$ cat src/rtl/if_stage_pkg.sv
// Shared types and constants for the instruction-fetch stage.
package if_stage_pkg;

  localparam int unsigned RegBus = 64;

  localparam logic [RegBus-1:0] PcStart = 64'h0000_0000_8000_0000;
  localparam logic [31:0]       InstNop = 32'h0000_0013;

  // Fetch FSM encodings; IfHalt is only reachable with IF_MISALIGN_TRAP_EN.
  typedef enum logic [1:0] {
    IfReq  = 2'b00,
    IfWait = 2'b01,
    IfHold = 2'b10,
    IfHalt = 2'b11
  } if_state_e;

  // Next-PC mux select.
  typedef enum logic [1:0] {
    PcKeep     = 2'b00,
    PcInc      = 2'b01,
    PcRedirect = 2'b10
  } pc_sel_e;

endpackage

$ cat src/rtl/if_stage_if.sv
// Instruction-memory port: one request channel plus a response channel.
interface if_stage_if;
  import if_stage_pkg::*;

  logic              if_req_valid;
  logic              if_req_ready;
  logic [RegBus-1:0] if_req_addr;
  logic              if_rsp_valid;
  logic [31:0]       if_rsp_data;

  modport master (
    output if_req_valid, if_req_addr,
    input  if_req_ready, if_rsp_valid, if_rsp_data
  );

  modport slave (
    input  if_req_valid, if_req_addr,
    output if_req_ready, if_rsp_valid, if_rsp_data
  );

endinterface

$ cat src/rtl/if_pc_gen.sv
// Combinational next-PC mux: hold, sequential +4, or redirect target.
// With IF_MISALIGN_TRAP_EN the target is taken verbatim and misalignment is flagged;
// otherwise target bits [1:0] are cleared and the flag is constant 0.
module if_pc_gen
  import if_stage_pkg::*;
(
  input  pc_sel_e           sel_i,
  input  logic [RegBus-1:0] pc_i,
  input  logic [RegBus-1:0] addr_i,
  input  logic [RegBus-1:0] target_i,
  output logic [RegBus-1:0] pc_o,
  output logic              misalign_o
);

  logic [RegBus-1:0] target_eff;

`ifdef IF_MISALIGN_TRAP_EN
  assign target_eff = target_i;
  assign misalign_o = |target_i[1:0];
`else
  assign target_eff = target_i & ~64'd3;
  assign misalign_o = 1'b0;
`endif

  // Select the value loaded into the PC register next cycle.
  always_comb begin
    pc_o = pc_i;
    unique case (sel_i)
      PcKeep:     pc_o = pc_i;
      PcInc:      pc_o = addr_i + 64'd4;
      PcRedirect: pc_o = target_eff;
      default:    pc_o = pc_i;
    endcase
  end

endmodule

$ cat src/rtl/if_stage.sv
// Instruction-fetch stage: one outstanding fetch, holds the returned word until
// decode accepts it, and squashes stale fetches on redirect.
// Optional feature macro: IF_MISALIGN_TRAP_EN (misaligned redirect halts fetch).
module if_stage
  import if_stage_pkg::*;
#(
  parameter logic [RegBus-1:0] RESET_PC = PcStart
) (
  input  logic              clk,
  input  logic              rst,
  input  logic              redirect_valid,
  input  logic [RegBus-1:0] redirect_target,
  input  logic              id_ready,
  if_stage_if.master        imem_io,
  output logic              inst_valid,
  output logic [31:0]       inst,
  output logic [RegBus-1:0] inst_addr,
  output logic              fetch_misalign
);

  if_state_e         state_q, state_d;
  logic [RegBus-1:0] pc_q, pc_d;
  logic [RegBus-1:0] addr_q, addr_d;
  logic [31:0]       inst_q, inst_d;
  logic              drop_q, drop_d;
  pc_sel_e           pc_sel;
  logic              tgt_misalign;
  logic              handshake;

  if_pc_gen u_pc_gen (
    .sel_i      (pc_sel),
    .pc_i       (pc_q),
    .addr_i     (addr_q),
    .target_i   (redirect_target),
    .pc_o       (pc_d),
    .misalign_o (tgt_misalign)
  );

  // State-decoded outputs; request is suppressed while reset is asserted.
  always_comb begin
    imem_io.if_req_valid = (state_q == IfReq) && !rst;
    imem_io.if_req_addr  = pc_q;
    inst_valid           = (state_q == IfHold);
    inst                 = inst_valid ? inst_q : InstNop;
    inst_addr            = addr_q;
  end

  assign handshake = imem_io.if_req_valid && imem_io.if_req_ready;

`ifdef IF_MISALIGN_TRAP_EN
  logic misalign_q, misalign_d;
  assign fetch_misalign = misalign_q;
`else
  assign fetch_misalign = tgt_misalign;
`endif

  // Next-state logic; redirect wins over decode acceptance and response capture.
  always_comb begin
    state_d = state_q;
    addr_d  = addr_q;
    inst_d  = inst_q;
    drop_d  = drop_q;
    pc_sel  = PcKeep;
`ifdef IF_MISALIGN_TRAP_EN
    misalign_d = misalign_q;
`endif
    unique case (state_q)
      IfReq: begin
        if (redirect_valid) pc_sel = PcRedirect;
        if (handshake) begin
          addr_d  = pc_q;
          state_d = IfWait;
          // Old address already accepted; its data must be thrown away.
          drop_d  = redirect_valid;
        end
      end
      IfWait: begin
        if (redirect_valid) begin
          pc_sel = PcRedirect;
          if (imem_io.if_rsp_valid) begin
            drop_d  = 1'b0;
            state_d = IfReq;
          end else begin
            drop_d = 1'b1;
          end
        end else if (imem_io.if_rsp_valid) begin
          if (drop_q) begin
            drop_d  = 1'b0;
            state_d = IfReq;
          end else begin
            inst_d  = imem_io.if_rsp_data;
            state_d = IfHold;
          end
        end
      end
      IfHold: begin
        if (redirect_valid) begin
          pc_sel  = PcRedirect;
          state_d = IfReq;
        end else if (id_ready) begin
          pc_sel  = PcInc;
          state_d = IfReq;
        end
      end
      default: begin
`ifdef IF_MISALIGN_TRAP_EN
        state_d = IfHalt;
`else
        state_d = IfReq;
`endif
      end
    endcase
`ifdef IF_MISALIGN_TRAP_EN
    // A misaligned redirect parks the stage until reset; in-flight data is ignored.
    if (state_q != IfHalt && redirect_valid && tgt_misalign) begin
      state_d    = IfHalt;
      misalign_d = 1'b1;
      drop_d     = 1'b0;
      pc_sel     = PcKeep;
    end
`endif
  end

  // State registers with synchronous active-high reset.
  always_ff @(posedge clk) begin
    if (rst) begin
      state_q <= IfReq;
      pc_q    <= RESET_PC;
      addr_q  <= '0;
      inst_q  <= InstNop;
      drop_q  <= 1'b0;
`ifdef IF_MISALIGN_TRAP_EN
      misalign_q <= 1'b0;
`endif
    end else begin
      state_q <= state_d;
      pc_q    <= pc_d;
      addr_q  <= addr_d;
      inst_q  <= inst_d;
      drop_q  <= drop_d;
`ifdef IF_MISALIGN_TRAP_EN
      misalign_q <= misalign_d;
`endif
    end
  end

endmodule

$ cat src/flat_wrapper.sv
// flat-port wrapper written by rule: the top's interface ports become plain ports
module if_stage_flat import if_stage_pkg::*;
#(
  parameter logic [RegBus-1:0] RESET_PC = PcStart
)
  (clk, rst, redirect_valid, redirect_target, id_ready, inst_valid, inst, inst_addr, fetch_misalign, imem_io_if_req_valid, imem_io_if_req_addr, imem_io_if_req_ready, imem_io_if_rsp_valid, imem_io_if_rsp_data);
  if_stage_if imem_io_i ();
  input  logic clk;
  input  logic rst;
  input  logic redirect_valid;
  input  logic [RegBus-1:0] redirect_target;
  input  logic id_ready;
  output logic inst_valid;
  output logic [31:0] inst;
  output logic [RegBus-1:0] inst_addr;
  output logic fetch_misalign;
  output wire logic [$bits(imem_io_i.if_req_valid)-1:0] imem_io_if_req_valid;
  output wire logic [$bits(imem_io_i.if_req_addr)-1:0] imem_io_if_req_addr;
  input wire logic [$bits(imem_io_i.if_req_ready)-1:0] imem_io_if_req_ready;
  input wire logic [$bits(imem_io_i.if_rsp_valid)-1:0] imem_io_if_rsp_valid;
  input wire logic [$bits(imem_io_i.if_rsp_data)-1:0] imem_io_if_rsp_data;
  assign imem_io_if_req_valid = imem_io_i.if_req_valid;
  assign imem_io_if_req_addr = imem_io_i.if_req_addr;
  assign imem_io_i.if_req_ready = imem_io_if_req_ready;
  assign imem_io_i.if_rsp_valid = imem_io_if_rsp_valid;
  assign imem_io_i.if_rsp_data = imem_io_if_rsp_data;
  if_stage #(.RESET_PC(RESET_PC)) u_core (.clk(clk), .rst(rst), .redirect_valid(redirect_valid), .redirect_target(redirect_target), .id_ready(id_ready), .imem_io(imem_io_i), .inst_valid(inst_valid), .inst(inst), .inst_addr(inst_addr), .fetch_misalign(fetch_misalign));
endmodule
$ cat config.mk
export PLATFORM = asap7
export DESIGN_NAME = if_stage_flat
export DESIGN_NICKNAME = d
export VERILOG_FILES = /design/src/rtl/if_stage_pkg.sv /design/src/rtl/if_stage_if.sv /design/src/rtl/if_pc_gen.sv /design/src/rtl/if_stage.sv /design/src/flat_wrapper.sv
export SDC_FILE = /design/constraint.sdc
export NUM_CORES = 1
export LEC_CHECK = 0
export ABC_CLOCK_PERIOD_IN_PS = 390
export BUFFER_PORTS_ARGS = -buffer_cell BUFx2_ASAP7_75t_R
export CAP_MARGIN = 15
export CORE_MARGIN = 3
export CORE_UTILIZATION = 44
export CORNER = TC
export DETAILED_ROUTE_END_ITERATION = 10
export HOLD_SLACK_MARGIN = 6.0
export PLACE_DENSITY_LB_ADDON = 0.08
export SETUP_SLACK_MARGIN = 40.0
export SLEW_MARGIN = 25
export SYNTH_ARGS = -nofsm -noshare
export SYNTH_HDL_FRONTEND = slang
export SYNTH_HIERARCHICAL = 1
export SYNTH_MINIMUM_KEEP_SIZE = 0
export SYNTH_SLANG_ARGS = --single-unit
$ cat constraint.sdc
# times in ps, capacitances in fF
create_clock -name clk -period 390 [get_ports clk]
set_input_delay 19.5 -clock clk [delete_from_list [all_inputs] [get_ports clk]]
set_output_delay 19.5 -clock clk [all_outputs]
set_load 3 [all_outputs]
==> results.sh, run 1 <==
export IMPL_setup_total_negative_slack_ps=0
export IMPL_yosysMostFrequentCell="DFFHQNx1_ASAP7_75t_R"
export IMPL_clock_skew_ps=6.73
export IMPL_grt_m2_usage=0.199
export IMPL_fmaxAchievable_ghz=2.87
export IMPL_clkLatencyLatePin_ps=87
export IMPL_netlist_instances=1100
export IMPL_criticalPathCategory="reg -> reg"
export IMPL_leakage_nw=186
export IMPL_total_power_mw=1.22
export IMPL_synth_warning_count=34
export IMPL_detailedRoute_firstIterationViolations=266
export IMPL_post_synth_top_area_cell="DFFHQNx1_ASAP7_75t_R"
export IMPL_vias_in_the_first_global_route=11100
export IMPL_htree_levels=4
export IMPL_nFillCells=1729
export IMPL_synthesis_stage_register_bit_count=163
export IMPL_synth_nets=1202
export IMPL_total_switching_power_mw=0.333
export IMPL_die_h_um=23.6
export IMPL_ys_dominant_reg_cell="DFFHQNx1_ASAP7_75t_R"
export IMPL_slew_violations=0
export IMPL_timing_critical_path_slowest_cell_delay_ps=60
export IMPL_postSynthAreaPerCell_um2=0.124
export IMPL_timing_critical_path_max_delay_family="simple AND/OR/NAND/NOR gates"
export IMPL_path_clk_slew_ps=17
export IMPL_internal_power_mw=0.886
export IMPL_fp_coreArea_um2=303
export IMPL_tightestPinTransition_ps=217
export IMPL_hp_class="in -> reg"
export IMPL_drt_antenna_violating_nets=0
export IMPL_use_m3=0.187
export IMPL_synth_top_cell_area_share=0.349
export IMPL_detail_route_first_pass_iterations=4
export IMPL_globalRoute_busiestLayer="M2"
export IMPL_gp_congestion=0.597
export IMPL_detail_route_drc_violations=0
export IMPL_final_core_utilization=0.603
export IMPL_port_buffers=261
export IMPL_critical_path_top_cell_by_count="AND4x1_ASAP7_75t_R"
export IMPL_route_m3_wl_um=2120
export IMPL_m4_length_um=591
export IMPL_pwr_share_seq=0.439
export IMPL_irDropWorstVdd_mv=2.42
export IMPL_grt_pass1_wl_um=6630
export IMPL_largest_net_degree_at_the_start_of_global_routing=96
export IMPL_slew_headroom=0.321
export IMPL_dp_hpwl_um=3400
export IMPL_cts_inserted_buffers=17
export IMPL_power_frac_comb=0.176
export IMPL_cts_root_buffer_cell="BUFx4_ASAP7_75t_R"
export IMPL_floorplan_die_area_um2=557
export IMPL_rsz_0062_raised_after_global_routing="true"
export IMPL_m2Wirelength_um=1670
export IMPL_io_pin_count=265
export IMPL_die_width_um=23.6
export IMPL_worstPathBufferInverterCount=2
export IMPL_power_per_cell_area_nw_per_um2=6660
export IMPL_finalHoldViolCount=0
export IMPL_cp_required_ps=469
export IMPL_area_growth_syn_to_layout_pct=34.3
export IMPL_hold_path_cell_count=5
export IMPL_synth_cell_types=33
export IMPL_r2r_cells=9
export IMPL_critical_path_cell_count=9
export IMPL_initial_utilization=0.449
export IMPL_cp_capture_type="flop"
export IMPL_insertedDiodeCount=0
export IMPL_synthTopCellsByArea="DFFHQNx1_ASAP7_75t_R, AND2x2_ASAP7_75t_R, OAI21x1_ASAP7_75t_R"
export IMPL_via_density=7.16
export IMPL_max_cap_viols=0
export IMPL_synth_async_sr_flop_share=0
export IMPL_grt_overflow_total=0
export IMPL_cts_tree="built"
export IMPL_grt_use_m4=0.0479
export IMPL_setup_viol=0
export IMPL_worst_path_max_delay_cell="DFFHQNx1_ASAP7_75t_R"
export IMPL_avgRoutedWirePerCell_um=2.70
export IMPL_finish_net_count=1685
export IMPL_crit_path_start_kind="flop"
export IMPL_period_needed_ps=348
export IMPL_final_period_utilization=0.893
export IMPL_finalWirelength_um=4660
export IMPL_clock_power_share=0.385
export IMPL_final_hold_worst_slack_ps=11.0
export IMPL_routed_vias=12300
export IMPL_crit_path_max_fanout=3
export IMPL_synth_yosys_seq_area_share=0.349
export IMPL_critical_path_at_ps=427
export IMPL_synth_top_cells_by_count="DFFHQNx1_ASAP7_75t_R, INVx1_ASAP7_75t_R, AND2x2_ASAP7_75t_R, OR3x1_ASAP7_75t_R, AO21x1_ASAP7_75t_R"
export IMPL_globalRouteTotalUtil=0.0967
export IMPL_fraction_of_layout_cells_with_a_size_suffix_above_1=0.584
export IMPL_cp_cell_sequence="INVx2, BUFx6f, AND4x1, AND5x2, AND3x2, AND4x1, XOR2x2, AO222x2, AND2x2"
export IMPL_tritoncts_sinks=163
export IMPL_ctsLongestPathBuffers=2
export IMPL_run_status="finished clean"
export IMPL_synthesis_area_um2=136
export IMPL_netSwitchingFraction=0.273
export IMPL_row_count=64
## cells in the final DEF, fill, tap and decap left out, drive strengths merged
cell type and count:
OA21 23, AND3 40, CKINVDC 1, AO221 13, INV 148, NOR3 1, AND2 136, OR5 1
BUF 560, AOI21 2, AND5 25, DFFHQN 163, NOR2 31, AO22 16, AND4 46, AO32 2
XNOR2 17, NAND2 56, TIELO 1, OR3 67, AO21 66, OA211 38, XOR2 42, OAI21 64
AO222 27, OR2 10
## layer usage
metal | part of all wire | vias to the layer above
M3 | 0.45 | 827
M2 | 0.36 | 6576
M7 | 0 | -
M6 | 0 | 0
M4 | 0.13 | 184
M5 | 0.060 | 2
M1 | - | 4752
## power groups by stage
stage | sequential [mW] | combinational, mW | clock (mW)
4_1_cts | 0.535 | 0.213 | 0.474
3_3_place_gp | 0.551 | 0.177 | 0
3_5_place_dp | 0.552 | 0.177 | 0
5_1_grt | 0.535 | 0.225 | 0.490
6_report | 0.535 | 0.215 | 0.469
2_1_floorplan | 0.550 | 0.126 | 0
## worst min-delay path, delay by kind of cell
family                 cells  cell delay (ps)
buffers and inverters      3               50
and+or+nand+nor            1               18
AOI/OAI and AO/OA          1               22
## registers in the layout, indices dropped and copies added, names as in the netlist
signal	count
u_core/imem_io.if_req_addr	64
u_core/inst_addr	64
u_core/state_q	2
u_core/inst_q	32
u_core/drop_q	1
## stage by stage
| step | instance area [um^2] | setup slack (ps) | cells |
|---|---|---|---|
| global route | 183 | 36.4 | 1724 |
| global placement | 157 | 22.3 | 1448 |
| CTS | 180 | 36.7 | 1701 |
| detailed placement | 157 | 18.7 | 1448 |
| finish | 183 | 41.6 | 1724 |
| floorplan | 136 | 39.8 | 1100 |
## what timing repair did
item / 4_1_cts / 5_1_grt
gates resized for setup: 34 / 16
setup buffers: 21 / 17
hold buffers: 200 / 6
setup endpoints to repair: 59 / 71
hold endpoints to repair: 97 / 6
pin swaps: 7 / 14
## worst paths after layout
path                                             start                                   endpoint  slack (ps)
max                  u_core/inst_addr[33]$_SDFFE_PP0P_  u_core/imem_io.if_req_addr[52]$_SDFF_PP0_          42
min                                redirect_target[62]  u_core/imem_io.if_req_addr[62]$_SDFF_PP0_          11
max reg2reg          u_core/inst_addr[33]$_SDFFE_PP0P_  u_core/imem_io.if_req_addr[52]$_SDFF_PP0_          42
min reg2reg  u_core/imem_io.if_req_addr[62]$_SDFF_PP0_          u_core/inst_addr[62]$_SDFFE_PP0P_          46
## cells by family after synthesis
| group | count (synthesis) | synth area share |
|---|---|---|
| simple gates | 413 | 0.280 |
| compound gates | 251 | 0.214 |
| buf+inv | 213 | 0.0864 |
| flops | 163 | 0.349 |
| xor+xnor | 59 | 0.0698 |
| other cells | 1 | 0.000321 |
## final cells by class
class,instances,area (um^2),share of cell area
clock buffer,22,4.53,0.0248
clock inverter,10,1.22,0.00669
inverter,139,6.66,0.0364
multi-input combinational,723,78.6,0.430
sequential,163,47.5,0.260
tap,128,3.73,0.0204
tie,1,0.0437,0.000239
timing repair buffer,538,40.6,0.222
(Power assumes the default switching activity.)
==> inputs of run 2 (changes only) <==
--- a/config.mk
+++ b/config.mk
@@ -11,6 +11,8 @@
 export CORE_MARGIN = 3
 export CORE_UTILIZATION = 44
 export CORNER = TC
+export CTS_BUF_LIST = BUFx8_ASAP7_75t_R
+export CTS_CLUSTER_SIZE = 8
 export DETAILED_ROUTE_END_ITERATION = 10
 export HOLD_SLACK_MARGIN = 6.0
 export PLACE_DENSITY_LB_ADDON = 0.08
==> run 2 against run 1 <==
  * Critical path depth down 1
  * Critical endpoint is now u_core/imem_io.if_req_addr[61]$_SDFF_PP0_
  * Routed wire length down 1.8%
  * Via count down 4.3%
  * Clock power down 19%
  * Sequential share of layout area up 1.4 points
  * Register-to-register slack about the same
  * Cell count down 6.6%
  * Combinational power down 8%
  * Count of clock-buffer cells in the layout down 4
  * Final area down 5.1%
  * Sequential power about the same
  * Clock skew down 0.75 ps
==> results.sh, run 2 (same netlist as run 1, synthesis figures left out) <==
export IMPL_largest_net_degree_at_the_start_of_global_routing=96
export IMPL_fp_coreArea_um2=303
export IMPL_vias_in_the_first_global_route=10600
export IMPL_die_h_um=23.6
export IMPL_path_clk_slew_ps=19
export IMPL_setup_total_negative_slack_ps=0
export IMPL_slew_headroom=0.324
export IMPL_clock_skew_ps=5.98
export IMPL_cp_required_ps=450
export IMPL_grt_overflow_total=0
export IMPL_cts_inserted_buffers=17
export IMPL_worst_path_max_delay_cell="DFFHQNx1_ASAP7_75t_R"
export IMPL_timing_reg2reg_setup_slack_ps=42
export IMPL_tritoncts_sinks=163
export IMPL_detail_route_first_pass_iterations=4
export IMPL_crit_path_max_fanout=5
export IMPL_rsz_0062_raised_after_global_routing="true"
export IMPL_detailedRoute_firstIterationViolations=263
export IMPL_gp_congestion=0.597
export IMPL_worstHoldStart="redirect_target[36]"
export IMPL_period_needed_ps=348
export IMPL_fmaxAchievable_ghz=2.87
export IMPL_insertedDiodeCount=0
export IMPL_area_growth_syn_to_layout_pct=27.4
export IMPL_final_core_utilization=0.573
export IMPL_hold_path_cell_count=4
export IMPL_power_per_cell_area_nw_per_um2=6400
export IMPL_ctsLongestPathBuffers=2
export IMPL_leakage_nw=174
export IMPL_r2r_start="u_core/inst_addr[39]$_SDFFE_PP0P_"
export IMPL_routed_vias=11800
export IMPL_cts_tree="built"
export IMPL_finalHoldViolCount=0
export IMPL_setup_viol=0
export IMPL_tightestPinTransition_ps=216
export IMPL_final_critical_path_setup_slack_ps=42.0
export IMPL_die_width_um=23.6
export IMPL_fraction_of_layout_cells_with_a_size_suffix_above_1=0.553
export IMPL_io_pin_count=265
export IMPL_criticalPathCategory="reg -> reg"
export IMPL_dp_hpwl_um=3400
export IMPL_finish_net_count=1571
export IMPL_timing_critical_path_slowest_cell_delay_ps=59
export IMPL_layout_cells_most_common_list="BUFx2_ASAP7_75t_R, DFFHQNx1_ASAP7_75t_R, AND2x2_ASAP7_75t_R, INVx1_ASAP7_75t_R, OR3x1_ASAP7_75t_R"
export IMPL_r2r_cells=8
export IMPL_max_cap_viols=0
export IMPL_dpl_worst_slack_ps=18.7
export IMPL_initial_utilization=0.449
export IMPL_crit_path_start_kind="flop"
export IMPL_final_common_cell="BUFx2_ASAP7_75t_R"
export IMPL_final_period_utilization=0.892
export IMPL_slew_violations=0
export IMPL_htree_levels=4
export IMPL_cp_cell_sequence="INVx2, AND4x2, AND4x1, AND5x1, AND5x1, XOR2x2, AO222x2, AND2x2"
export IMPL_run_status="finished clean"
export IMPL_clkLatencyLatePin_ps=67
export IMPL_cp_capture_type="flop"
export IMPL_row_count=64
export IMPL_finalWirelength_um=4580
export IMPL_port_buffers=261
export IMPL_worstHoldEndpoint="u_core/imem_io.if_req_addr[36]$_SDFF_PP0_"
export IMPL_globalRouteTotalUtil=0.0949
export IMPL_detail_route_drc_violations=0
export IMPL_floorplan_die_area_um2=557
export IMPL_critical_path_top_cell_by_count="AND5x1_ASAP7_75t_R"
export IMPL_reg2reg_to="u_core/imem_io.if_req_addr[61]$_SDFF_PP0_"
export IMPL_hp_class="in -> reg"
export IMPL_drt_antenna_violating_nets=0
export IMPL_irDropWorstVdd_mv=2.53
export IMPL_avgRoutedWirePerCell_um=2.84
export IMPL_grt_pass1_wl_um=6480
export IMPL_timing_critical_path_max_delay_family="simple AND/OR/NAND/NOR gates"
export IMPL_worstPathBufferInverterCount=1
export IMPL_via_density=7.33
export IMPL_critical_path_at_ps=408
export IMPL_cts_root_buffer_cell="BUFx8_ASAP7_75t_R"
run 2: cell types whose count changed in the layout (fill, tap and decap cells not counted), sizes merged:
cell	previous run	this run
BUF	560	442
INV	148	152
run 2: layer usage:
| metal | up-vias | wire length, um | GRT usage |
|---|---|---|---|
| M1 | 4523 | - | - |
| M2 | 6359 | 1640 | 0.194 |
| M3 | 748 | 2080 | 0.182 |
| M4 | 173 | 600 | 0.0526 |
| M5 | 2 | 265 | 0.0357 |
| M6 | 0 | 0 | 0 |
| M7 | - | 0 | 0 |
run 2: through the flow:
stage	hold slack, ps	power (mW)	instance area (um^2)	std cells
global placement	50.3	0.728	157	1448
finish	9.17	1.11	174	1610
global route	6.05	1.14	174	1610
CTS	6.31	1.11	171	1593
detailed placement	51.1	0.729	157	1448
floorplan	34.0	0.676	136	1100
run 2: repair_timing:
| item | in CTS | in global routing |
|---|---|---|
| hold endpoints to repair | 60 | 0 |
| setup buffers | 21 | 17 |
| pin swaps | 5 | 15 |
| resized for setup | 33 | 16 |
| hold buffers | 92 | 0 |
| gates cloned | 0 | 0 |
| setup endpoints to repair | 59 | 38 |
run 2: layout make-up:
type / instances / area (um^2)
Inverter: 139 / 6.66
Timing Repair Buffer: 424 / 32.3
Multi-Input combinational cell: 723 / 78.8
Tap cell: 128 / 3.73
Clock inverter: 14 / 1.49
Clock buffer: 18 / 3.15
Fill cell: 1768 / 130
Tie cell: 1 / 0.0437
Sequential cell: 163 / 47.5
run 2: worst max path at each step:
stage	startpoint	cells after the start	end
floorplan	u_core/inst_addr[16]$_SDFFE_PP0P_	8	u_core/imem_io.if_req_addr[60]$_SDFF_PP0_
global placement	u_core/state_q[1]$_SDFFE_PP0P_	9	u_core/imem_io.if_req_addr[47]$_SDFF_PP0_
detailed placement	u_core/state_q[1]$_SDFFE_PP0P_	9	u_core/imem_io.if_req_addr[47]$_SDFF_PP0_
CTS	u_core/inst_addr[11]$_SDFFE_PP0P_	8	u_core/imem_io.if_req_addr[58]$_SDFF_PP0_
global route	u_core/inst_addr[39]$_SDFFE_PP0P_	8	u_core/imem_io.if_req_addr[61]$_SDFF_PP0_
finish	u_core/inst_addr[39]$_SDFFE_PP0P_	8	u_core/imem_io.if_req_addr[61]$_SDFF_PP0_
run 2: where the power goes:
part | internal [mW] | switching, mW
Sequential | 0.519 | 0.0145
Clock | 0.175 | 0.206
Combinational | 0.0960 | 0.101
Total | 0.790 | 0.322
run 2: worst min-delay path: stages:
cell and delay (ps):
BUFx2_ASAP7_75t_R 15, AO21x1_ASAP7_75t_R 18, AO22x1_ASAP7_75t_R 19, AND2x2_ASAP7_75t_R 18
==> inputs of run 3 (changes only) <==
--- a/config.mk
+++ b/config.mk
@@ -20,6 +20,4 @@
 export SLEW_MARGIN = 25
 export SYNTH_ARGS = -nofsm -noshare
 export SYNTH_HDL_FRONTEND = slang
-export SYNTH_HIERARCHICAL = 1
-export SYNTH_MINIMUM_KEEP_SIZE = 0
 export SYNTH_SLANG_ARGS = --single-unit
==> run 3 against run 2 <==
  * Worst hold slack barely moved
  * Power rose by 6.1%
  * Synthesized cell count shrank 7.2%
  * Setup slack gained 3.0 ps
  * First-iteration DRC count grew 25%
  * Routed wire length fell by 5.0%
  * Sequential power increased by 5.1%
  * Critical path depth decreased by 2
  * Die area down 6.5%
  * Final area fell by 8.4%
  * Core utilization up 0.46 points
  * Critical endpoint is now u_core.imem_io.if_req_addr[63]$_SDFFE_PP0P_
  * Largest cell class unchanged
==> results.sh, run 3 <==
export IMPL_run_status="finished clean"
export IMPL_finalHoldViolCount=0
export IMPL_avgRoutedWirePerCell_um=2.86
export IMPL_timing_critical_path_slowest_cell_delay_ps=61
export IMPL_timing_reg2reg_setup_slack_ps=45
export IMPL_setup_viol=0
export IMPL_globalRouteTotalUtil=0.0958
export IMPL_cts_inserted_buffers=17
export IMPL_period_needed_ps=345
export IMPL_synthTopCellsByArea="DFFHQNx1_ASAP7_75t_R, OA211x2_ASAP7_75t_R, NAND2x1_ASAP7_75t_R"
export IMPL_finalWirelength_um=4350
export IMPL_initial_utilization=0.451
export IMPL_timing_critical_path_from="u_core.inst_addr[5]$_SDFFE_PP0P_"
export IMPL_synth_top_cells_by_count="DFFHQNx1_ASAP7_75t_R, INVx1_ASAP7_75t_R, NAND2x1_ASAP7_75t_R, OA211x2_ASAP7_75t_R, BUFx2_ASAP7_75t_R"
export IMPL_cp_required_ps=439
export IMPL_yosysMostFrequentCell="DFFHQNx1_ASAP7_75t_R"
export IMPL_synth_cell_types=30
export IMPL_timing_critical_path_max_delay_family="simple AND/OR/NAND/NOR gates"
export IMPL_synthesis_area_um2=124
export IMPL_port_buffers=261
export IMPL_tightestPinTransition_ps=169
export IMPL_largest_net_degree_at_the_start_of_global_routing=100
export IMPL_critical_path_top_cell_by_count="OR5x1_ASAP7_75t_R"
export IMPL_slew_headroom=0.473
export IMPL_post_synth_top_area_cell="DFFHQNx1_ASAP7_75t_R"
export IMPL_cts_root_buffer_cell="BUFx8_ASAP7_75t_R"
export IMPL_grt_overflow_total=0
export IMPL_fp_coreArea_um2=276
export IMPL_total_power_mw=1.18
export IMPL_insertedDiodeCount=0
export IMPL_reg2reg_to="u_core.imem_io.if_req_addr[63]$_SDFFE_PP0P_"
export IMPL_fmaxAchievable_ghz=2.90
export IMPL_synth_comb_area_leader="compound AO/OA/AOI/OAI gates"
export IMPL_hold_path_cell_count=4
export IMPL_final_common_cell="BUFx2_ASAP7_75t_R"
export IMPL_area_growth_syn_to_layout_pct=27.9
export IMPL_clock_skew_ps=6.62
export IMPL_gp_congestion=0.555
export IMPL_slew_violations=0
export IMPL_final_critical_path_setup_slack_ps=45.0
export IMPL_via_density=7.48
export IMPL_criticalPathCategory="reg -> reg"
export IMPL_r2r_start="u_core.inst_addr[5]$_SDFFE_PP0P_"
export IMPL_postSynthAreaPerCell_um2=0.122
export IMPL_grt_pass1_wl_um=6250
export IMPL_layout_cells_most_common_list="BUFx2_ASAP7_75t_R, DFFHQNx1_ASAP7_75t_R, INVx1_ASAP7_75t_R, NAND2x1_ASAP7_75t_R, OA211x2_ASAP7_75t_R"
export IMPL_clkLatencyLatePin_ps=67
export IMPL_vias_in_the_first_global_route=10200
export IMPL_hp_class="in -> reg"
export IMPL_drt_antenna_violating_nets=0
export IMPL_tritoncts_sinks=163
export IMPL_netlist_instances=1021
export IMPL_synthAdderAreaFrac=0
export IMPL_worstHoldEndpoint="u_core.imem_io.if_req_addr[40]$_SDFFE_PP0P_"
export IMPL_htree_levels=4
export IMPL_finish_net_count=1487
export IMPL_ys_dominant_reg_cell="DFFHQNx1_ASAP7_75t_R"
export IMPL_nFillCells=1581
export IMPL_irDropWorstVdd_mv=2.51
export IMPL_cp_cell_sequence="OR5x1, OR4x1, OR3x2, OR5x1, XNOR2x1, AOI211x1"
export IMPL_detail_route_drc_violations=0
export IMPL_routed_vias=11400
export IMPL_ctsLongestPathBuffers=2
export IMPL_detail_route_first_pass_iterations=4
export IMPL_crit_path_max_fanout=6
export IMPL_worstHoldStart="redirect_target[40]"
export IMPL_setup_total_negative_slack_ps=0
export IMPL_dpl_worst_slack_ps=37.1
export IMPL_synth_simple_gate_area_share=0.235
export IMPL_crit_path_start_kind="flop"
export IMPL_worstPathBufferInverterCount=0
export IMPL_die_width_um=22.8
export IMPL_final_period_utilization=0.885
export IMPL_leakage_nw=147
export IMPL_row_count=61
export IMPL_dp_hpwl_um=3200
export IMPL_synthXorXnorAreaFrac=0.0172
export IMPL_path_clk_slew_ps=23
export IMPL_fraction_of_layout_cells_with_a_size_suffix_above_1=0.475
export IMPL_synth_top_cell_area_share=0.382
export IMPL_floorplan_die_area_um2=520
export IMPL_synth_async_sr_flop_share=0
export IMPL_die_h_um=22.8
export IMPL_cp_capture_type="flop"
export IMPL_cts_tree="built"
export IMPL_io_pin_count=265
export IMPL_power_per_cell_area_nw_per_um2=7410
export IMPL_r2r_cells=6
export IMPL_detailedRoute_firstIterationViolations=329
export IMPL_synth_nets=1123
export IMPL_rsz_0062_raised_after_global_routing="false"
export IMPL_synth_yosys_seq_area_share=0.382
export IMPL_synthesis_stage_register_bit_count=163
export IMPL_critical_path_at_ps=394
export IMPL_max_cap_viols=0
export IMPL_synth_warning_count=1
export IMPL_synth_compound_area_share=0.265
export IMPL_worst_path_max_delay_cell="DFFHQNx1_ASAP7_75t_R"
-- run 3: worst register-to-register path, stage delays in order (launching register included) --
cell	delay (ps)
DFFHQNx1_ASAP7_75t_R	61
OR5x1_ASAP7_75t_R	56
OR4x1_ASAP7_75t_R	57
OR3x2_ASAP7_75t_R	54
OR5x1_ASAP7_75t_R	60
XNOR2x1_ASAP7_75t_R	26
AOI211x1_ASAP7_75t_R	15
-- run 3: worst max-delay path by stage --
| stage | cells after the start | slack (ps) | endpoint |
|---|---|---|---|
| after floorplan | 7 | 55 | u_core.imem_io.if_req_addr[63]$_SDFFE_PP0P_ |
| after global placement | 6 | 38 | u_core.imem_io.if_req_addr[63]$_SDFFE_PP0P_ |
| after detailed placement | 6 | 37 | u_core.imem_io.if_req_addr[63]$_SDFFE_PP0P_ |
| after CTS | 7 | 42 | u_core.imem_io.if_req_addr[43]$_SDFFE_PP0P_ |
| after global routing | 6 | 40 | u_core.imem_io.if_req_addr[63]$_SDFFE_PP0P_ |
| final | 6 | 45 | u_core.imem_io.if_req_addr[63]$_SDFFE_PP0P_ |
-- run 3: what timing repair did --
| action | in CTS | in global routing |
|---|---|---|
| gates resized for setup | 5 | 6 |
| hold buffers | 121 | 0 |
| pin swaps | 2 | 4 |
| gates cloned | 0 | 0 |
| hold endpoints to repair | 90 | 0 |
| setup buffers | 1 | 5 |
| setup endpoints to repair | 6 | 21 |
-- run 3: layer usage --
metal,track usage,wire (um)
M2,0.197,1530
M4,0.0543,597
M7,0,0
M5,0.0299,208
M6,0,0
M3,0.187,2010
-- run 3: power breakdown --
group | switching [mW] | internal [mW]
registers | 0.0271 | 0.532
clock network | 0.196 | 0.179
logic | 0.124 | 0.121
total | 0.347 | 0.833
-- run 3: kinds of logic (layout without fill, tap and decap cells) --
family                 Yosys count  after routing
AO/OA/AOI/OAI                  296            296
XOR/XNOR                        13             13
buffers and inverters          228            605
flip-flops                     163            163
other                            1              1
AND/OR/NAND/NOR                320            320
-- run 3: cell type report --
| cell class | count | area (um^2) | share of cell area |
|---|---|---|---|
| clock inverter | 13 | 1.24 | 0.00779 |
| multi-input combinational | 629 | 64.4 | 0.405 |
| tie | 1 | 0.0437 | 0.000275 |
| tap | 122 | 3.56 | 0.0224 |
| clock buffer | 19 | 3.32 | 0.0209 |
| sequential | 163 | 47.5 | 0.299 |
| timing repair buffer | 429 | 32.7 | 0.205 |
| inverter | 144 | 6.34 | 0.0398 |
-- run 3: metrics by stage --
| stage | utilization | std cells | hold slack [ps] | area, um^2 |
|---|---|---|---|---|
| after floorplan | - | 1021 | 32.3 | 124 |
| after global placement | 0.525 | 1360 | 53.4 | 145 |
| after detailed placement | 0.525 | 1360 | 53.4 | 145 |
| after CTS | 0.574 | 1514 | 6.55 | 158 |
| after global routing | 0.577 | 1520 | 6.15 | 159 |
| final | 0.577 | 1520 | 9.14 | 159 |
